`src/rtl/usb_pkt_pkg.sv`:
```
// rtl/usb_pkt_pkg.sv - shared types, constants and CRC16 helper for the USB packet builder
package usb_pkt_pkg;

    typedef enum logic [2:0] {
        IDLE,
        PID,
        PAYLOAD,
        CRC_LO,
        CRC_HI
    } pkt_state_t;

    localparam logic [15:0] CRC16_INIT   = 16'hFFFF;
    localparam logic [15:0] CRC16_POLY_R = 16'hA001;

    localparam logic [3:0] DATA0 = 4'b0011;
    localparam logic [3:0] DATA1 = 4'b1011;
    localparam logic [3:0] DATA2 = 4'b0111;
    localparam logic [3:0] MDATA = 4'b1111;

    // Fold one byte into a reflected USB CRC16, LSB first.
    function automatic logic [15:0] crc16_byte(input logic [15:0] crc, input logic [7:0] data);
        logic [15:0] c;
        c = crc;
        for (int i = 0; i < 8; i++) begin
            if (c[0] ^ data[i])
                c = (c >> 1) ^ CRC16_POLY_R;
            else
                c = c >> 1;
        end
        return c;
    endfunction

endpackage

```
`src/rtl/usb_crc16.sv`:
```
// rtl/usb_crc16.sv - byte-serial USB CRC16 register
module usb_crc16
    import usb_pkt_pkg::*;
(
    input  logic        clk,
    input  logic        rst,
    input  logic        init,
    input  logic        en,
    input  logic [7:0]  din,
    output logic [15:0] crc
);

    // Restart on init, otherwise fold in each enabled byte.
    always_ff @(posedge clk or posedge rst) begin
        if (rst)
            crc <= CRC16_INIT;
        else if (init)
            crc <= CRC16_INIT;
        else if (en)
            crc <= crc16_byte(crc, din);
    end

endmodule

```
`src/rtl/usb_pkt_builder.sv`:
```
// rtl/usb_pkt_builder.sv - reads a payload from packet RAM and streams PID, payload and CRC16 bytes
module usb_pkt_builder
    import usb_pkt_pkg::*;
#(
    parameter int ADDR_W    = 16,
    parameter int DATA_W    = 128,
    parameter int MAX_WORDS = 64,
    parameter int CNT_W     = 7
) (
    input  logic              clk,
    input  logic              rst,
    input  logic              start,
    input  logic [3:0]        pid,
    input  logic [ADDR_W-1:0] base_addr,
    input  logic [CNT_W-1:0]  word_count,
    output logic              busy,
    output logic              done,
    output logic              err,
    output logic              ram_en,
    output logic [ADDR_W-1:0] ram_addr,
    input  logic [DATA_W-1:0] ram_rdata,
    output logic [7:0]        tx_data,
    output logic              tx_valid,
    input  logic              tx_ready,
    output logic              tx_last
);

    localparam int BYTES = DATA_W / 8;
    localparam int SC_W  = $clog2(BYTES + 1);
    localparam logic [SC_W-1:0]  SC_FULL = SC_W'(BYTES);
    localparam logic [SC_W-1:0]  SC_LOAD = SC_W'(BYTES - 1);
    localparam logic [CNT_W-1:0] MAX_CNT = CNT_W'(MAX_WORDS);

    pkt_state_t        state;
    logic [3:0]        pid_q;
    logic              has_payload;
    logic [CNT_W-1:0]  rd_left;
    logic [ADDR_W-1:0] next_addr;
    logic              rd_pending;
    logic [DATA_W-1:0] hold_data;
    logic              hold_valid;
    logic [DATA_W-1:0] sh_data;
    logic [SC_W-1:0]   sh_cnt;
    logic [15:0]       crc;
    logic [15:0]       crc_after;
    logic [15:0]       crc_final;

    logic       out_free;
    logic       tx_fire;
    logic       src_sh;
    logic       byte_avail;
    logic [7:0] next_byte;
    logic       payload_src;
    logic       pop;
    logic       reads_done;
    logic       issue_rd;
    logic       start_ok;
    logic       crc_en;

    assign out_free    = !tx_valid || tx_ready;
    assign tx_fire     = tx_valid && tx_ready;
    assign src_sh      = (sh_cnt != '0);
    assign byte_avail  = src_sh || hold_valid;
    assign next_byte   = src_sh ? sh_data[7:0] : hold_data[7:0];
    // The first payload byte is fetched in the same cycle the PID byte leaves.
    assign payload_src = (state == PAYLOAD) || (state == PID && tx_fire && has_payload);
    assign pop         = out_free && byte_avail && payload_src;
    assign reads_done  = (rd_left == '0) && !ram_en && !rd_pending && !hold_valid && !src_sh;
    assign issue_rd    = (state == PID || state == PAYLOAD) && (rd_left != '0)
                         && !ram_en && !rd_pending && !hold_valid;
    assign start_ok    = (state == IDLE) && start && (word_count <= MAX_CNT);
    assign crc_en      = tx_fire && (state == PAYLOAD);
    // CRC including the byte leaving this cycle, so CRC_LO can follow without a gap.
    assign crc_after   = crc16_byte(crc, tx_data);
    assign crc_final   = tx_fire ? crc_after : crc;

    usb_crc16 u_crc (
        .clk  (clk),
        .rst  (rst),
        .init (start_ok),
        .en   (crc_en),
        .din  (tx_data),
        .crc  (crc)
    );

    // RAM read issue and the hold/shift prefetch buffers.
    always_ff @(posedge clk or posedge rst) begin
        if (rst) begin
            ram_en     <= 1'b0;
            ram_addr   <= '0;
            next_addr  <= '0;
            rd_left    <= '0;
            rd_pending <= 1'b0;
            hold_data  <= '0;
            hold_valid <= 1'b0;
            sh_data    <= '0;
            sh_cnt     <= '0;
        end else begin
            rd_pending <= ram_en;
            ram_en     <= 1'b0;
            if (start_ok) begin
                ram_addr  <= base_addr;
                next_addr <= base_addr + ADDR_W'(1);
                ram_en    <= (word_count != '0);
                rd_left   <= (word_count == '0) ? '0 : word_count - CNT_W'(1);
            end else if (issue_rd) begin
                ram_en    <= 1'b1;
                ram_addr  <= next_addr;
                next_addr <= next_addr + ADDR_W'(1);
                rd_left   <= rd_left - CNT_W'(1);
            end

            if (pop) begin
                if (src_sh) begin
                    sh_data <= sh_data >> 8;
                    sh_cnt  <= sh_cnt - SC_W'(1);
                end else begin
                    sh_data    <= hold_data >> 8;
                    sh_cnt     <= SC_LOAD;
                    hold_valid <= 1'b0;
                end
            end else if (!src_sh && hold_valid && state == PAYLOAD) begin
                sh_data    <= hold_data;
                sh_cnt     <= SC_FULL;
                hold_valid <= 1'b0;
            end

            // Only one read is ever in flight, so the hold register is empty here.
            if (rd_pending) begin
                hold_data  <= ram_rdata;
                hold_valid <= 1'b1;
            end
        end
    end

    // Packet FSM driving the byte stream and status pulses.
    always_ff @(posedge clk or posedge rst) begin
        if (rst) begin
            state       <= IDLE;
            pid_q       <= '0;
            has_payload <= 1'b0;
            busy        <= 1'b0;
            done        <= 1'b0;
            err         <= 1'b0;
            tx_data     <= '0;
            tx_valid    <= 1'b0;
            tx_last     <= 1'b0;
        end else begin
            done <= 1'b0;
            err  <= 1'b0;
            case (state)
                IDLE: begin
                    if (start) begin
                        if (word_count > MAX_CNT) begin
                            err <= 1'b1;
                        end else begin
                            state       <= PID;
                            busy        <= 1'b1;
                            pid_q       <= pid;
                            has_payload <= (word_count != '0);
                        end
                    end
                end
                PID: begin
                    // Hold the PID back until the first word is arriving so payload follows without a bubble.
                    if (!tx_valid) begin
                        if (!has_payload || rd_pending) begin
                            tx_data  <= {~pid_q, pid_q};
                            tx_valid <= 1'b1;
                        end
                    end else if (tx_ready) begin
                        if (has_payload) begin
                            state    <= PAYLOAD;
                            tx_data  <= next_byte;
                            tx_valid <= byte_avail;
                        end else begin
                            state    <= CRC_LO;
                            tx_data  <= ~crc[7:0];
                            tx_valid <= 1'b1;
                        end
                    end
                end
                PAYLOAD: begin
                    if (out_free) begin
                        if (byte_avail) begin
                            tx_data  <= next_byte;
                            tx_valid <= 1'b1;
                        end else if (reads_done) begin
                            state    <= CRC_LO;
                            tx_data  <= ~crc_final[7:0];
                            tx_valid <= 1'b1;
                        end else begin
                            tx_valid <= 1'b0;
                        end
                    end
                end
                CRC_LO: begin
                    if (tx_ready) begin
                        state   <= CRC_HI;
                        tx_data <= ~crc[15:8];
                        tx_last <= 1'b1;
                    end
                end
                CRC_HI: begin
                    if (tx_ready) begin
                        state    <= IDLE;
                        tx_valid <= 1'b0;
                        tx_last  <= 1'b0;
                        busy     <= 1'b0;
                        done     <= 1'b1;
                    end
                end
                default: state <= IDLE;
            endcase
        end
    end

endmodule

```
`config.mk`:
```
export PLATFORM = ihp-sg13g2
export DESIGN_NAME = usb_pkt_builder
export DESIGN_NICKNAME = d
export VERILOG_FILES = /design/src/rtl/usb_pkt_pkg.sv /design/src/rtl/usb_crc16.sv /design/src/rtl/usb_pkt_builder.sv
export SDC_FILE = /design/constraint.sdc
export NUM_CORES = 1
export LEC_CHECK = 0
export BUFFER_PORTS_ARGS = -buffer_cell sg13g2_buf_2
export CAP_MARGIN = 20
export CORE_MARGIN = 20
export CORE_UTILIZATION = 63
export DETAILED_ROUTE_END_ITERATION = 6
export PLACE_DENSITY = 0.87
export SLEW_MARGIN = 15
export SYNTH_ARGS = -nofsm -noshare
export SYNTH_HDL_FRONTEND = slang
export SYNTH_HIERARCHICAL = 1
export SYNTH_SLANG_ARGS = --single-unit
```
`constraint.sdc`:
```
create_clock -name clk -period 13.6 [get_ports clk]
set_clock_uncertainty 0.05 [all_clocks]
set_input_delay 1.36 -clock clk [delete_from_list [all_inputs] [get_ports clk]]
set_output_delay 1.36 -clock clk [all_outputs]
set_load 0.01 [all_outputs]
```
# Word level (Yosys, flattened, before mapping)
# Cells that the tools add are included.
[word_totals]
out_inout_bits = 30
wordCells = 219
ff_bits = 340
input_bits = 159
[op_classes]
magnitude_cmp = 2
mux = 91
add_sub_neg = 5
n_reduce_logical = 50
eq_ne = 17
bitwise = 35
[op_table]
columns = ["cell", "n"]
rows = [
  ["16-bit 2-to-1 mux", 28],
  ["128-bit 2-to-1 mux", 2],
  ["120-bit 2-to-1 mux", 1],
  ["8-bit 2-to-1 mux", 10],
  ["16-bit by 1-bit adder with 16-bit output (second input constant)", 2],
  ["1-bit 2-to-1 mux", 29],
  ["3-bit 2-to-1 mux", 9],
  ["2-bit inverter with 3-bit output", 8],
  ["8-bit inverter", 3],
  ["8-bit case mux with 3 select lines", 1],
  ["7-bit 2-to-1 mux", 3],
  ["1-bit logical AND", 18],
  ["2-bit != test (second input constant)", 9],
  ["5-bit 2-to-1 mux", 3],
  ["3-bit case mux with 5 select lines", 1],
  ["1-bit bitwise XOR", 15],
  ["7-bit zero test", 2],
  ["14-bit 2-to-1 mux", 1],
  ["7-bit nonzero test", 2],
  ["7-bit by 1-bit subtractor with 7-bit output (second input constant)", 2],
  ["2-bit nonzero test", 5],
  ["3-bit != test (second input constant)", 3],
  ["3-bit AND reduction", 3],
  ["9-bit AND reduction", 1],
  ["20 further kinds", 39],
]

# Logic depth before layout (Yosys ltp)
# Gate-level depths: netlist of the first run.
[depth]
ltp_word = 32
ltp_mapped = 12
mapped_depth_nobuf = 8

# Cells and area by module
# The synthesis of the first run kept the hierarchy.
[by_module_without_submodules]
columns = ["module", "cells_each", "instances", "area_each_um2"]
rows = [
  ["usb_pkt_builder", 1473, 1, 29127.1],
  ["usb_crc16", 111, 1, 1660.2],
]

# Least setup slack after synthesis of the first run
# No wires, ideal clock.
[synth_path]
path_kind = "input port to flip-flop"
startpoint = "in word_count[0]"
endpoint = "reg u_crc.crc[10]"
stages = 10
path_slack_ns = 10.923
arrival_ns = 2.503
n_path_buf = 5
path_cell_list = "or4_1 buf_4 o21ai_1 buf_2 nand2_2 inv_4 buf_1 buf_1 buf_1 nor2_1"
[synth_between]
elab_chain_cells = 3
word_cells_on_any_way = 4
cone_classes = "1 x order compare; 1 x mux; 2 x reduce/logical"
[synth_rtl]
columns = ["element", "line_no", "source"]
rows = [
  ["start: declaration", "usb_pkt_builder.sv:15", "input logic [CNT_W-1:0] word_count,"],
  ["7-bit less-or-equal comparator *", "usb_pkt_builder.sv:71", "assign start_ok = (state == IDLE) && start && (word_count <= MAX_CNT);"],
  ["1-bit logical AND *", "usb_pkt_builder.sv:71", ""],
  ["named net start_ok", "usb_pkt_builder.sv:57", "logic start_ok;"],
  ["16-bit 2-to-1 mux / 2-bit nonzero test (equally long branches)", "--", ""],
  ["end signal: assignment", "usb_crc16.sv:20", "crc <= crc16_byte(crc, din);"],
  ["end: declaration", "usb_crc16.sv:10", "output logic [15:0] crc"],
]
# The timed path passes the listed nets; every way through them passes the cells marked *.
# A chain may end at the register's enable or synchronous reset.

# Worst setup path in the final report of the first run
[layout_path]
startpoint = "in tx_ready"
endpoint = "reg sh_data[99]"
[layout_between]
elab_chain_cells = 6
word_cells_on_any_way = 9
cone_classes = "1 x mux; 8 x reduce/logical"
[layout_rtl]
columns = ["element", "line_no", "source"]
rows = [
  ["start: declaration", "usb_pkt_builder.sv:24", "input logic tx_ready,"],
  ["1-bit logical AND", "usb_pkt_builder.sv:61", "assign tx_fire = tx_valid && tx_ready;"],
  ["1-bit logical AND (2 in a row)", "usb_pkt_builder.sv:66", "assign payload_src = (state == PAYLOAD) || (state == PID && tx_fire && has_payload);"],
  ["1-bit logical OR", "usb_pkt_builder.sv:66", ""],
  ["1-bit logical AND *", "usb_pkt_builder.sv:67", "assign pop = out_free && byte_avail && payload_src;"],
  ["128-bit 2-to-1 mux / 2-bit nonzero test (equally long branches)", "--", ""],
  ["end signal: assignment", "usb_pkt_builder.sv:115", "sh_data <= sh_data >> 8;"],
  ["end signal: assignment", "usb_pkt_builder.sv:118", "sh_data <= hold_data >> 8;"],
  ["end signal: assignment", "usb_pkt_builder.sv:123", "sh_data <= hold_data;"],
  ["end: declaration", "usb_pkt_builder.sv:42", "logic [DATA_W-1:0] sh_data;"],
]
# Every way passes the cells marked *; elsewhere a longest branch is shown, timed or not.

==> results.tsv, run 1 <==
metric	value	unit
status	finished clean	
Worst Path Buf+Inv	9	
Avg WL per Cell	31.0	µm
Vias/cell	6.75	
synth top area cells	dfrbpq_1 (54%), mux2_1 (18%), nand2_1 (7.0%)	
worst slew pin tran	395	ps
global-route wire length before repair	92.1	mm
Initial Util	64.7	%
Worst Path Arrival	3700	ps
WP data required	13750	ps
Worst-Skew Late Latency	320	ps
cts hold-fix bufs	0	
Tcrit/Tclk final	26.1	%
Final min period	3550	ps
Synth Cell Area	0.0308	mm²
RD Place Congestion	0.537	
startpoint types	input port	
H-tree Lvls	3	
Slew HR	84.3	%
final wirelength	58.9	mm
worst hold path class	register to register	
Cell variety after synth	34	
CP most frequent cell	buf_1	
root buf cell	buf_8	
initial drt markers	771	
max-fanout violation count	0	
CTS tree	done	
share of cells above drive strength 1	13.5	%
pwr/cell area	115	mW/mm²
most frequent cell after synthesis	dfrbpq_1	
fin area	0.0351	mm²
CP Class	input port to register	
Total GRT Usage	11.1	%
Resize count post-CTS	0	
VDD IR max	1310	µV
Yosys top cell by area	dfrbpq_1	
via count	12800	
clock tree buffer depth	3	
Top Family by Delay on Critical Path	buffers and inverters	
Die Width	261	µm
antenna violations before repair	0	
Routed Antenna Nets	0	
DIE AREA	0.0682	mm²
Port Buf Inserts	188	
logic gate share of total power	26.1	%
Diodes inserted	0	
Die Y	261	µm
Placement Cell Area	0.0327	mm²
clock sinks	340	
largest net degree at the start of global routing	9	
Seq/Total Area, Yosys	54.1	%
Nets	2057	
Synth Warn #	4	
vias in the first global route	13100	
RSZ-0062 raised after global routing	no	
Flop pwr share	53.0	%
FILL cells	1871	
Pre-antenna DRT Iters	5	
P_sw	1.02	mW
critical-path cell list	buf_2, buf_1, nand2_1, nor3_1, a22oi_1, or2_1, and4_1, buf_1, buf_1, buf_1, buf_1, buf_1, buf_1, buf_1, a22oi_1, nand2_1	
switching share of power	25.1	%
Final Hold Vio Count	0	
DRC	0	
post-CTS setup buffers	0	
static leakage	1060	nW
Critical Path Slowest Stage Cell	and4_1	
area delta synth->final	14.1	%
clock network fraction of design power	20.9	%
Rows	57	
final global-route overflow total	0	
Main synth FF type	dfrbpq_1	
register bit total from synthesis	340	
I/O pin total	189	
Max Clock Freq	0.281	GHz
placed wire-length estimate	44.8	mm
CORE AREA	0.0476	mm²
Synth Instances	1584	
nature of the critical path endpoint	register	
Tap Cells	0	
Synth Area per Inst	19.4	µm²
max cap viols	0	
Final Setup Violations	0	
Synth top cells by count	dfrbpq_1 (340), mux2_1 (302), nand2_1 (295), a22oi_1 (131), nor2_1 (64)	
P_int	3.03	mW
final slew viol count	0	
critical path's largest stage delay	280	ps
crit path max fanout	8	
total CTS buffers	52	
Synth top area share	54.1	%
Syn Nets	1743	
setup tns final	0	ps
CTS clock-pin slew for the worst setup and hold paths	30	ps
==> flip-flops by register name, summed over array words and instances (netlist names), 3 cells and up <==
register,flops
next_addr,16
state,3
pid_q,4
ram_addr,16
sh_cnt,5
sh_data,128
rd_left,7
u_crc/crc,16
hold_data,128
tx_data,8
==> per-stage QoR <==
stage | instances | util, % | setup WS [ps] | hold WS (ps) | total power, mW
global route | 1902 | 73.9 | 9860 | 174 | 4.22
CTS | 1902 | 73.9 | 10110 | 170 | 4.05
finish | 1902 | 73.9 | 10050 | 166 | 4.06
floorplan | 1584 | - | 6520 | 175 | 2.93
global placement | 1844 | 68.8 | 9920 | 172 | 3.14
detailed placement | 1844 | 68.8 | 9760 | 163 | 3.19
==> routing by layer <==
metal | vias up | GRT usage, % | share of wire [%] | wire, µm
Metal4 | 0 | 0.455 | 3.8 | 2230
Metal5 | - | 0 | 0 | 0
Metal3 | 375 | 17.1 | 43 | 25600
Metal1 | 6415 | - | - | -
Metal2 | 6041 | 28.2 | 53 | 31100
==> worst reg2reg max path, stage delays in order, from the launching register on <==
cell      delay [ps]
dfrbpq_1         260
buf_1            200
nand2b_1         160
nor2_1           140
and4_1           280
buf_1            190
buf_1            200
buf_1            150
buf_1            160
buf_1            170
buf_1            200
buf_1            220
a22oi_1          130
nand2_1           60
==> final cells by class <==
class	instances	area (µm²)	area share [%]
multi-input cells	1086	12800	36.4
flip-flops and latches	340	16700	47.4
inverters	44	245	0.697
repair buffers	374	3060	8.69
clock inverters	1	10.9	0.0310
clock buffers	57	2390	6.80
==> final timing paths <==
path | startpoint | slack, ps | depth (start not counted) | endpoint
max | tx_ready | 10050 | 16 | sh_data[99]$_DFFE_PP0P_
min | ram_en$_DFF_PP0_ | 170 | 0 | rd_pending$_DFF_PP0_
max reg2reg | state[1]$_DFFE_PP0P_ | 10900 | 13 | sh_data[99]$_DFFE_PP0P_
min reg2reg | ram_en$_DFF_PP0_ | 170 | 0 | rd_pending$_DFF_PP0_
max in group asynchronous | rst | 10810 | 7 | hold_data[82]$_DFFE_PP0P_
min in group asynchronous | rst | 1220 | 2 | u_crc/crc[2]$_DFFE_PP1P_
==> layout by cell type, fill, tap and decap left out <==
cell,count
nor3_1,11
xor2_1,15
dfrbpq_1,340
nand4_1,7
or3_1,2
mux2_1,302
buf_16,48
nor4_1,4
nor2_2,2
nand3_1,15
nor3_2,5
and4_1,3
buf_2,188
buf_8,9
a21o_1,7
a221oi_1,7
inv_4,2
a21oi_1,58
nand3b_1,3
buf_1,186
inv_1,43
and3_1,5
and2_1,6
o21ai_1,53
or2_1,5
or4_1,2
nor2_1,64
nand2_1,295
nor2b_1,6
or4_2,1
a22oi_1,131
nand2_2,2
nand2b_1,15
xnor2_1,60
==> cell families after synthesis <==
logic type	count (synthesis)	share of synthesized area [%]
buffers and inverters	158	4.39
AOI/OAI and AO/OA	256	8.51
and+or+nand+nor	453	11.7
DFF	340	54.1
muxes	302	17.8
xor gates and xnor gates	75	3.54
==> power groups by stage <==
stage | registers (mW) | clock network (mW) | logic (mW)
4_1_cts | 2.15 | 0.850 | 1.05
2_1_floorplan | 2.10 | 0 | 0.831
3_3_place_gp | 2.14 | 0 | 1.00
6_report | 2.15 | 0.846 | 1.06
5_1_grt | 2.19 | 0.880 | 1.15
3_5_place_dp | 2.15 | 0 | 1.04
Power figures use the tool's default switching activity.
==> run 2, diff against run 1 <==
CORE_UTILIZATION = 59   (was 63)
PLACE_DENSITY = 0.82   (was 0.87)
clock period = 3.7 ns   (was 13.6 ns; I/O delays follow)
==> results.tsv, run 2 (synthesized netlist as in run 1, its figures left out) <==
metric	value	unit	change
Placement Cell Area	0.0328	mm²	about the same
reg2reg start	tx_valid$_DFFE_PP0P_		
clock network fraction of design power	20.9	%	about the same
CTS tree	done		
critical-path cell list	inv_1, nor3_1, a22oi_1, or2_1, nor2_1, buf_1, buf_1, buf_1, buf_1, a22oi_1, nand2_1		
initial drt markers	817		+6.0%
setup tns final	0	ps	unchanged
switching share of power	25.1	%	-0.037 points
Metal3 WL	25.0	mm	-2.2%
final wirelength	58.5	mm	-0.67%
critical path's largest stage delay	280	ps	about the same
P_int	11.2	mW	+270%
Top Family by Delay on Critical Path	buffers and inverters		
CP startpoint	tx_valid$_DFFE_PP0P_		
VDD IR max	42800	µV	+3200%
Nets	2059		+0.097%
max-fanout violation count	0		unchanged
vias in the first global route	13100		+0.26%
logic gate share of total power	26.2	%	about the same
Worst Path Arrival	2410	ps	-1290 ps
Post-Route Utilization	69.1	%	-4.7 points
WP data required	3840	ps	-9910 ps
startpoint types	register		
Tcrit/Tclk final	61.2	%	
worst setup path endpoint	sh_data[106]$_DFFE_PP0P_		
post-CTS setup buffers	0		unchanged
share of cells above drive strength 1	13.7	%	+0.14 points
Slew HR	83.8	%	-0.42 points
max cap viols	0		unchanged
Routed Antenna Nets	0		unchanged
RSZ-0062 raised after global routing	no		
Die Width	268	µm	+2.8%
Flop pwr share	52.9	%	about the same
total CTS buffers	52		unchanged
Crit. path cell count	11		-5
CORE AREA	0.0508	mm²	+6.9%
antenna violations before repair	0		unchanged
Diodes inserted	0		unchanged
cts hold-fix bufs	0		unchanged
worst hold path class	register to register		
root buf cell	buf_8		
status	finished clean		
Vias/cell	6.66		-1.3%
clock sinks	340		unchanged
via count	12700		-1.2%
final global-route overflow total	0		unchanged
Tap Cells	0		unchanged
H-tree Lvls	3		unchanged
global-route wire length before repair	90.5	mm	-1.7%
final slew viol count	0		unchanged
Total GRT Usage	10.4	%	-0.78 points
Metal2 WL	31.5	mm	+1.5%
DIE AREA	0.0721	mm²	+5.7%
total power	14.9	mW	+270%
most common cell after layout, fill and taps aside	dfrbpq_1		
fin area	0.0352	mm²	about the same
static leakage	1250	nW	+18%
placed wire-length estimate	45.0	mm	+0.58%
area delta synth->final	14.2	%	about the same
pwr/cell area	424	mW/mm²	+270%
CP Class	register to register		
CTS clock-pin slew for the worst setup and hold paths	30	ps	about the same
clock tree buffer depth	3		unchanged
Resize count post-CTS	0		unchanged
Final min period	2260	ps	
Max Clock Freq	0.442	GHz	
RD Place Congestion	0.538		about the same
DRC	0		unchanged
Final Setup Violations	0		unchanged
worst slew pin tran	405	ps	+10.4 ps
Rows	59		+3.5%
nature of the critical path endpoint	register		
Final Hold Vio Count	0		unchanged
DR WL Metal4	1.93	mm	-14%
most frequent cells in the layout	dfrbpq_1 (340), mux2_1 (302), nand2_1 (295)		
Worst Path Buf+Inv	5		-4
P_sw	3.74	mW	+270%
Initial Util	60.6	%	-4.2 points
Die Y	268	µm	+2.8%
crit path max fanout	8		unchanged
reg2reg end	sh_data[106]$_DFFE_PP0P_		
Worst-Skew Late Latency	320	ps	about the same
Port Buf Inserts	188		unchanged
Placed Cells	1846		+0.11%
R2R setup slack	1440	ps	-9460 ps
biggest regs	hold_data: 128 flops, sh_data: 128 flops		
R2R cell count	11		-2
Critical Path Slowest Stage Cell	dfrbpq_1		
largest net degree at the start of global routing	9		unchanged
I/O pin total	189		unchanged
Pre-antenna DRT Iters	5		unchanged
fin cells	1904		+0.11%
CP most frequent cell	buf_1		
Avg WL per Cell	30.7	µm	-0.78%
FILL cells	2179		+16%
[run 2: power by group through the flow]
stage	Clock (mW)	Sequential [mW]	Combinational [mW]
finish	3.11	7.89	3.90
global route	3.24	8.01	4.24
CTS	3.13	7.89	3.88
detailed placement	0	7.91	3.84
global placement	0	7.87	3.71
floorplan	0	7.66	3.05
[run 2: worst min path at each step]
stage	startpoint	to	slack, ps	cells past startpoint
3_3_place_gp	ram_en$_DFF_PP0_	rd_pending$_DFF_PP0_	160	0
4_1_cts	ram_rdata[37]	hold_data[37]$_DFFE_PP0P_	160	2
3_5_place_dp	ram_en$_DFF_PP0_	rd_pending$_DFF_PP0_	170	0
2_1_floorplan	ram_en$_DFF_PP0_	rd_pending$_DFF_PP0_	170	0
5_1_grt	ram_rdata[37]	hold_data[37]$_DFFE_PP0P_	150	2
6_report	ram_en$_DFF_PP0_	rd_pending$_DFF_PP0_	170	0
[run 2: stage by stage]
| stage | setup WS (ps) | hold WS [ps] |
|---|---|---|
| finish | 1440 | 175 |
| global route | 1190 | 151 |
| CTS | 1470 | 159 |
| detailed placement | 1280 | 170 |
| global placement | 1360 | 159 |
| floorplan | 316 | 175 |
[run 2: area by class of cell]
cell class                 instances  area [µm²]  share of cell area, %
clock buffer                      57        2390                   6.80
clock inverter                     1        10.9                 0.0310
inverter                          44         247                  0.702
multi-input combinational       1086       12800                   36.4
sequential                       340       16700                   47.4
timing repair buffer             376        3070                   8.74
[run 2: metal layers]
| layer | vias up | part of all wire, % | GRT usage [%] |
|---|---|---|---|
| Metal1 | 6394 | - | - |
| Metal2 | 5945 | 54 | 26.5 |
| Metal3 | 329 | 43 | 15.9 |
| Metal4 | 4 | 3.3 | 0.190 |
| Metal5 | - | 0.010 | 0 |
==> run 3, diff against run 2 <==
clock period = 2.3 ns   (was 3.7 ns; I/O delays follow)
==> results.tsv, run 3 (synthesized netlist as in run 1, its figures left out) <==
metric	value	unit	change
status	finished clean		
Total GRT Usage	10.5	%	+0.17 points
RD Place Congestion	0.544		+1.1%
pwr/cell area	677	mW/mm²	+60%
FILL cells	2183		+0.18%
Max Clock Freq	0.521	GHz	
worst slew pin tran	415	ps	+9.86 ps
setup slack at placement	447	ps	-828 ps
Critical Path Slowest Stage Cell	dlygate4sd3_1		
I/O pin total	189		unchanged
P_int	18.0	mW	+61%
initial drt markers	823		+0.73%
clock tree buffer depth	3		unchanged
Flop pwr share	52.9	%	about the same
Avg WL per Cell	30.6	µm	-0.30%
CTS tree	done		
DRC	0		unchanged
biggest regs	hold_data: 128 flops, sh_data: 128 flops		
antenna violations before repair	0		unchanged
RSZ-0062 raised after global routing	no		
share of cells above drive strength 1	14.3	%	+0.65 points
CTS clock-pin slew for the worst setup and hold paths	30	ps	about the same
Slew HR	83.4	%	-0.39 points
most common cell after layout, fill and taps aside	dfrbpq_1		
setup ws final	382	ps	-1050 ps
critical-path cell list	dlygate4sd3_1, buf_2, buf_1, nand2b_1, a22oi_1, or2_1, and4_1, buf_2, buf_1, a22oi_1, nand2_1		
CP Class	input port to register		
clock sinks	340		unchanged
H-tree Lvls	3		unchanged
startpoint types	input port		
Initial Util	60.6	%	unchanged
static leakage	1230	nW	-1.4%
Final min period	1920	ps	
final slew viol count	0		unchanged
max cap viols	0		unchanged
Die Width	268	µm	unchanged
P_sw	6.03	mW	+61%
Worst-Skew Late Latency	320	ps	about the same
Resize count post-CTS	0		unchanged
Final Hold Vio Count	0		unchanged
final global-route overflow total	0		unchanged
final wirelength	59.3	mm	+1.4%
global-route wire length before repair	91.9	mm	+1.5%
root buf cell	buf_8		
setup tns final	0	ps	unchanged
CORE AREA	0.0508	mm²	unchanged
logic gate share of total power	26.3	%	about the same
Routed Antenna Nets	0		unchanged
Tap Cells	0		unchanged
total CTS buffers	52		unchanged
WP data required	2440	ps	-1400 ps
clock network fraction of design power	20.8	%	about the same
nature of the critical path endpoint	register		
Final Setup Violations	0		unchanged
Min Hold Slack	38.3	ps	-137 ps
via count	12900		+2.1%
Rows	59		unchanged
VDD IR max	19700	µV	-54%
Worst Path Arrival	2060	ps	-350 ps
largest net degree at the start of global routing	9		unchanged
Vias/cell	6.68		+0.42%
switching share of power	25.1	%	about the same
placed wire-length estimate	45.7	mm	+1.5%
Post-Route Utilization	69.8	%	+0.64 points
worst hold path class	input port to register		
area delta synth->final	15.2	%	
Port Buf Inserts	188		unchanged
Diodes inserted	0		unchanged
Pre-antenna DRT Iters	5		unchanged
vias in the first global route	13300		+0.92%
max-fanout violation count	0		unchanged
most frequent cells in the layout	dfrbpq_1 (340), mux2_1 (302), nand2_1 (295)		
DIE AREA	0.0721	mm²	unchanged
Tcrit/Tclk final	83.4	%	
crit path max fanout	8		unchanged
Nets	2091		+1.6%
critical path's largest stage delay	360	ps	+80 ps
Die Y	268	µm	unchanged
-- run 3: worst paths after layout --
kind	from	end	slack, ps	depth (start not counted)
worst min register to register	ram_en$_DFF_PP0_	rd_pending$_DFF_PP0_	170	0
min in group asynchronous	rst	u_crc/crc[8]$_DFFE_PP1P_	180	2
worst max-delay path	tx_ready	sh_data[73]$_DFFE_PP0P_	380	11
worst min-delay path	ram_rdata[0]	hold_data[0]$_DFFE_PP0P_	40	3
worst max register to register	state[0]$_DFFE_PP0P_	next_addr[12]$_DFFE_PP0P_	400	8
max in group asynchronous	rst	sh_data[126]$_DFFE_PP0P_	1270	5
-- run 3: routing by layer --
metal | track usage (%) | share of wire [%] | wire length (µm)
Metal2 | 26.5 | 53 | 31200
Metal3 | 16.4 | 43 | 25600
Metal4 | 0.280 | 4.1 | 2440
Metal5 | 0 | 0.044 | 26
-- run 3: what timing repair did --
| action | CTS | global route |
|---|---|---|
| hold buffers | 0 | 1 |
| hold endpoints to repair | 0 | 1 |
| setup buffers | 0 | 0 |
-- run 3: final cells by class --
class | instances | area, µm² | share of cell area [%]
flip-flops and latches | 340 | 16700 | 46.9
multi-input cells | 1086 | 12800 | 36.0
repair buffers | 408 | 3390 | 9.57
clock buffers | 57 | 2390 | 6.73
inverters | 44 | 250 | 0.706
clock inverters | 1 | 10.9 | 0.0307
-- run 3: critical path: cells and delay by family --
kind	cells	cell delay, ps
buffers and inverters	5	960
AND/OR/NAND/NOR	4	650
AO/OA/AOI/OAI	2	220
-- run 3: stage by stage --
stage | total power, mW | instances | instance area [µm²]
after floorplan | 17.2 | 1584 | 30800
after global placement | 18.7 | 1877 | 33100
after detailed placement | 19.0 | 1877 | 33100
after CTS | 24.0 | 1935 | 35500
after global routing | 25.0 | 1936 | 35500
final | 24.0 | 1936 | 35500
-- run 3: power groups by stage --
| stage | registers (mW) | clock network [mW] | logic, mW |
|---|---|---|---|
| 2_1_floorplan | 12.3 | 0 | 4.91 |
| 3_3_place_gp | 12.7 | 0 | 6.01 |
| 3_5_place_dp | 12.7 | 0 | 6.22 |
| 4_1_cts | 12.7 | 5.03 | 6.28 |
| 5_1_grt | 12.9 | 5.23 | 6.90 |
| 6_report | 12.7 | 5.01 | 6.32 |
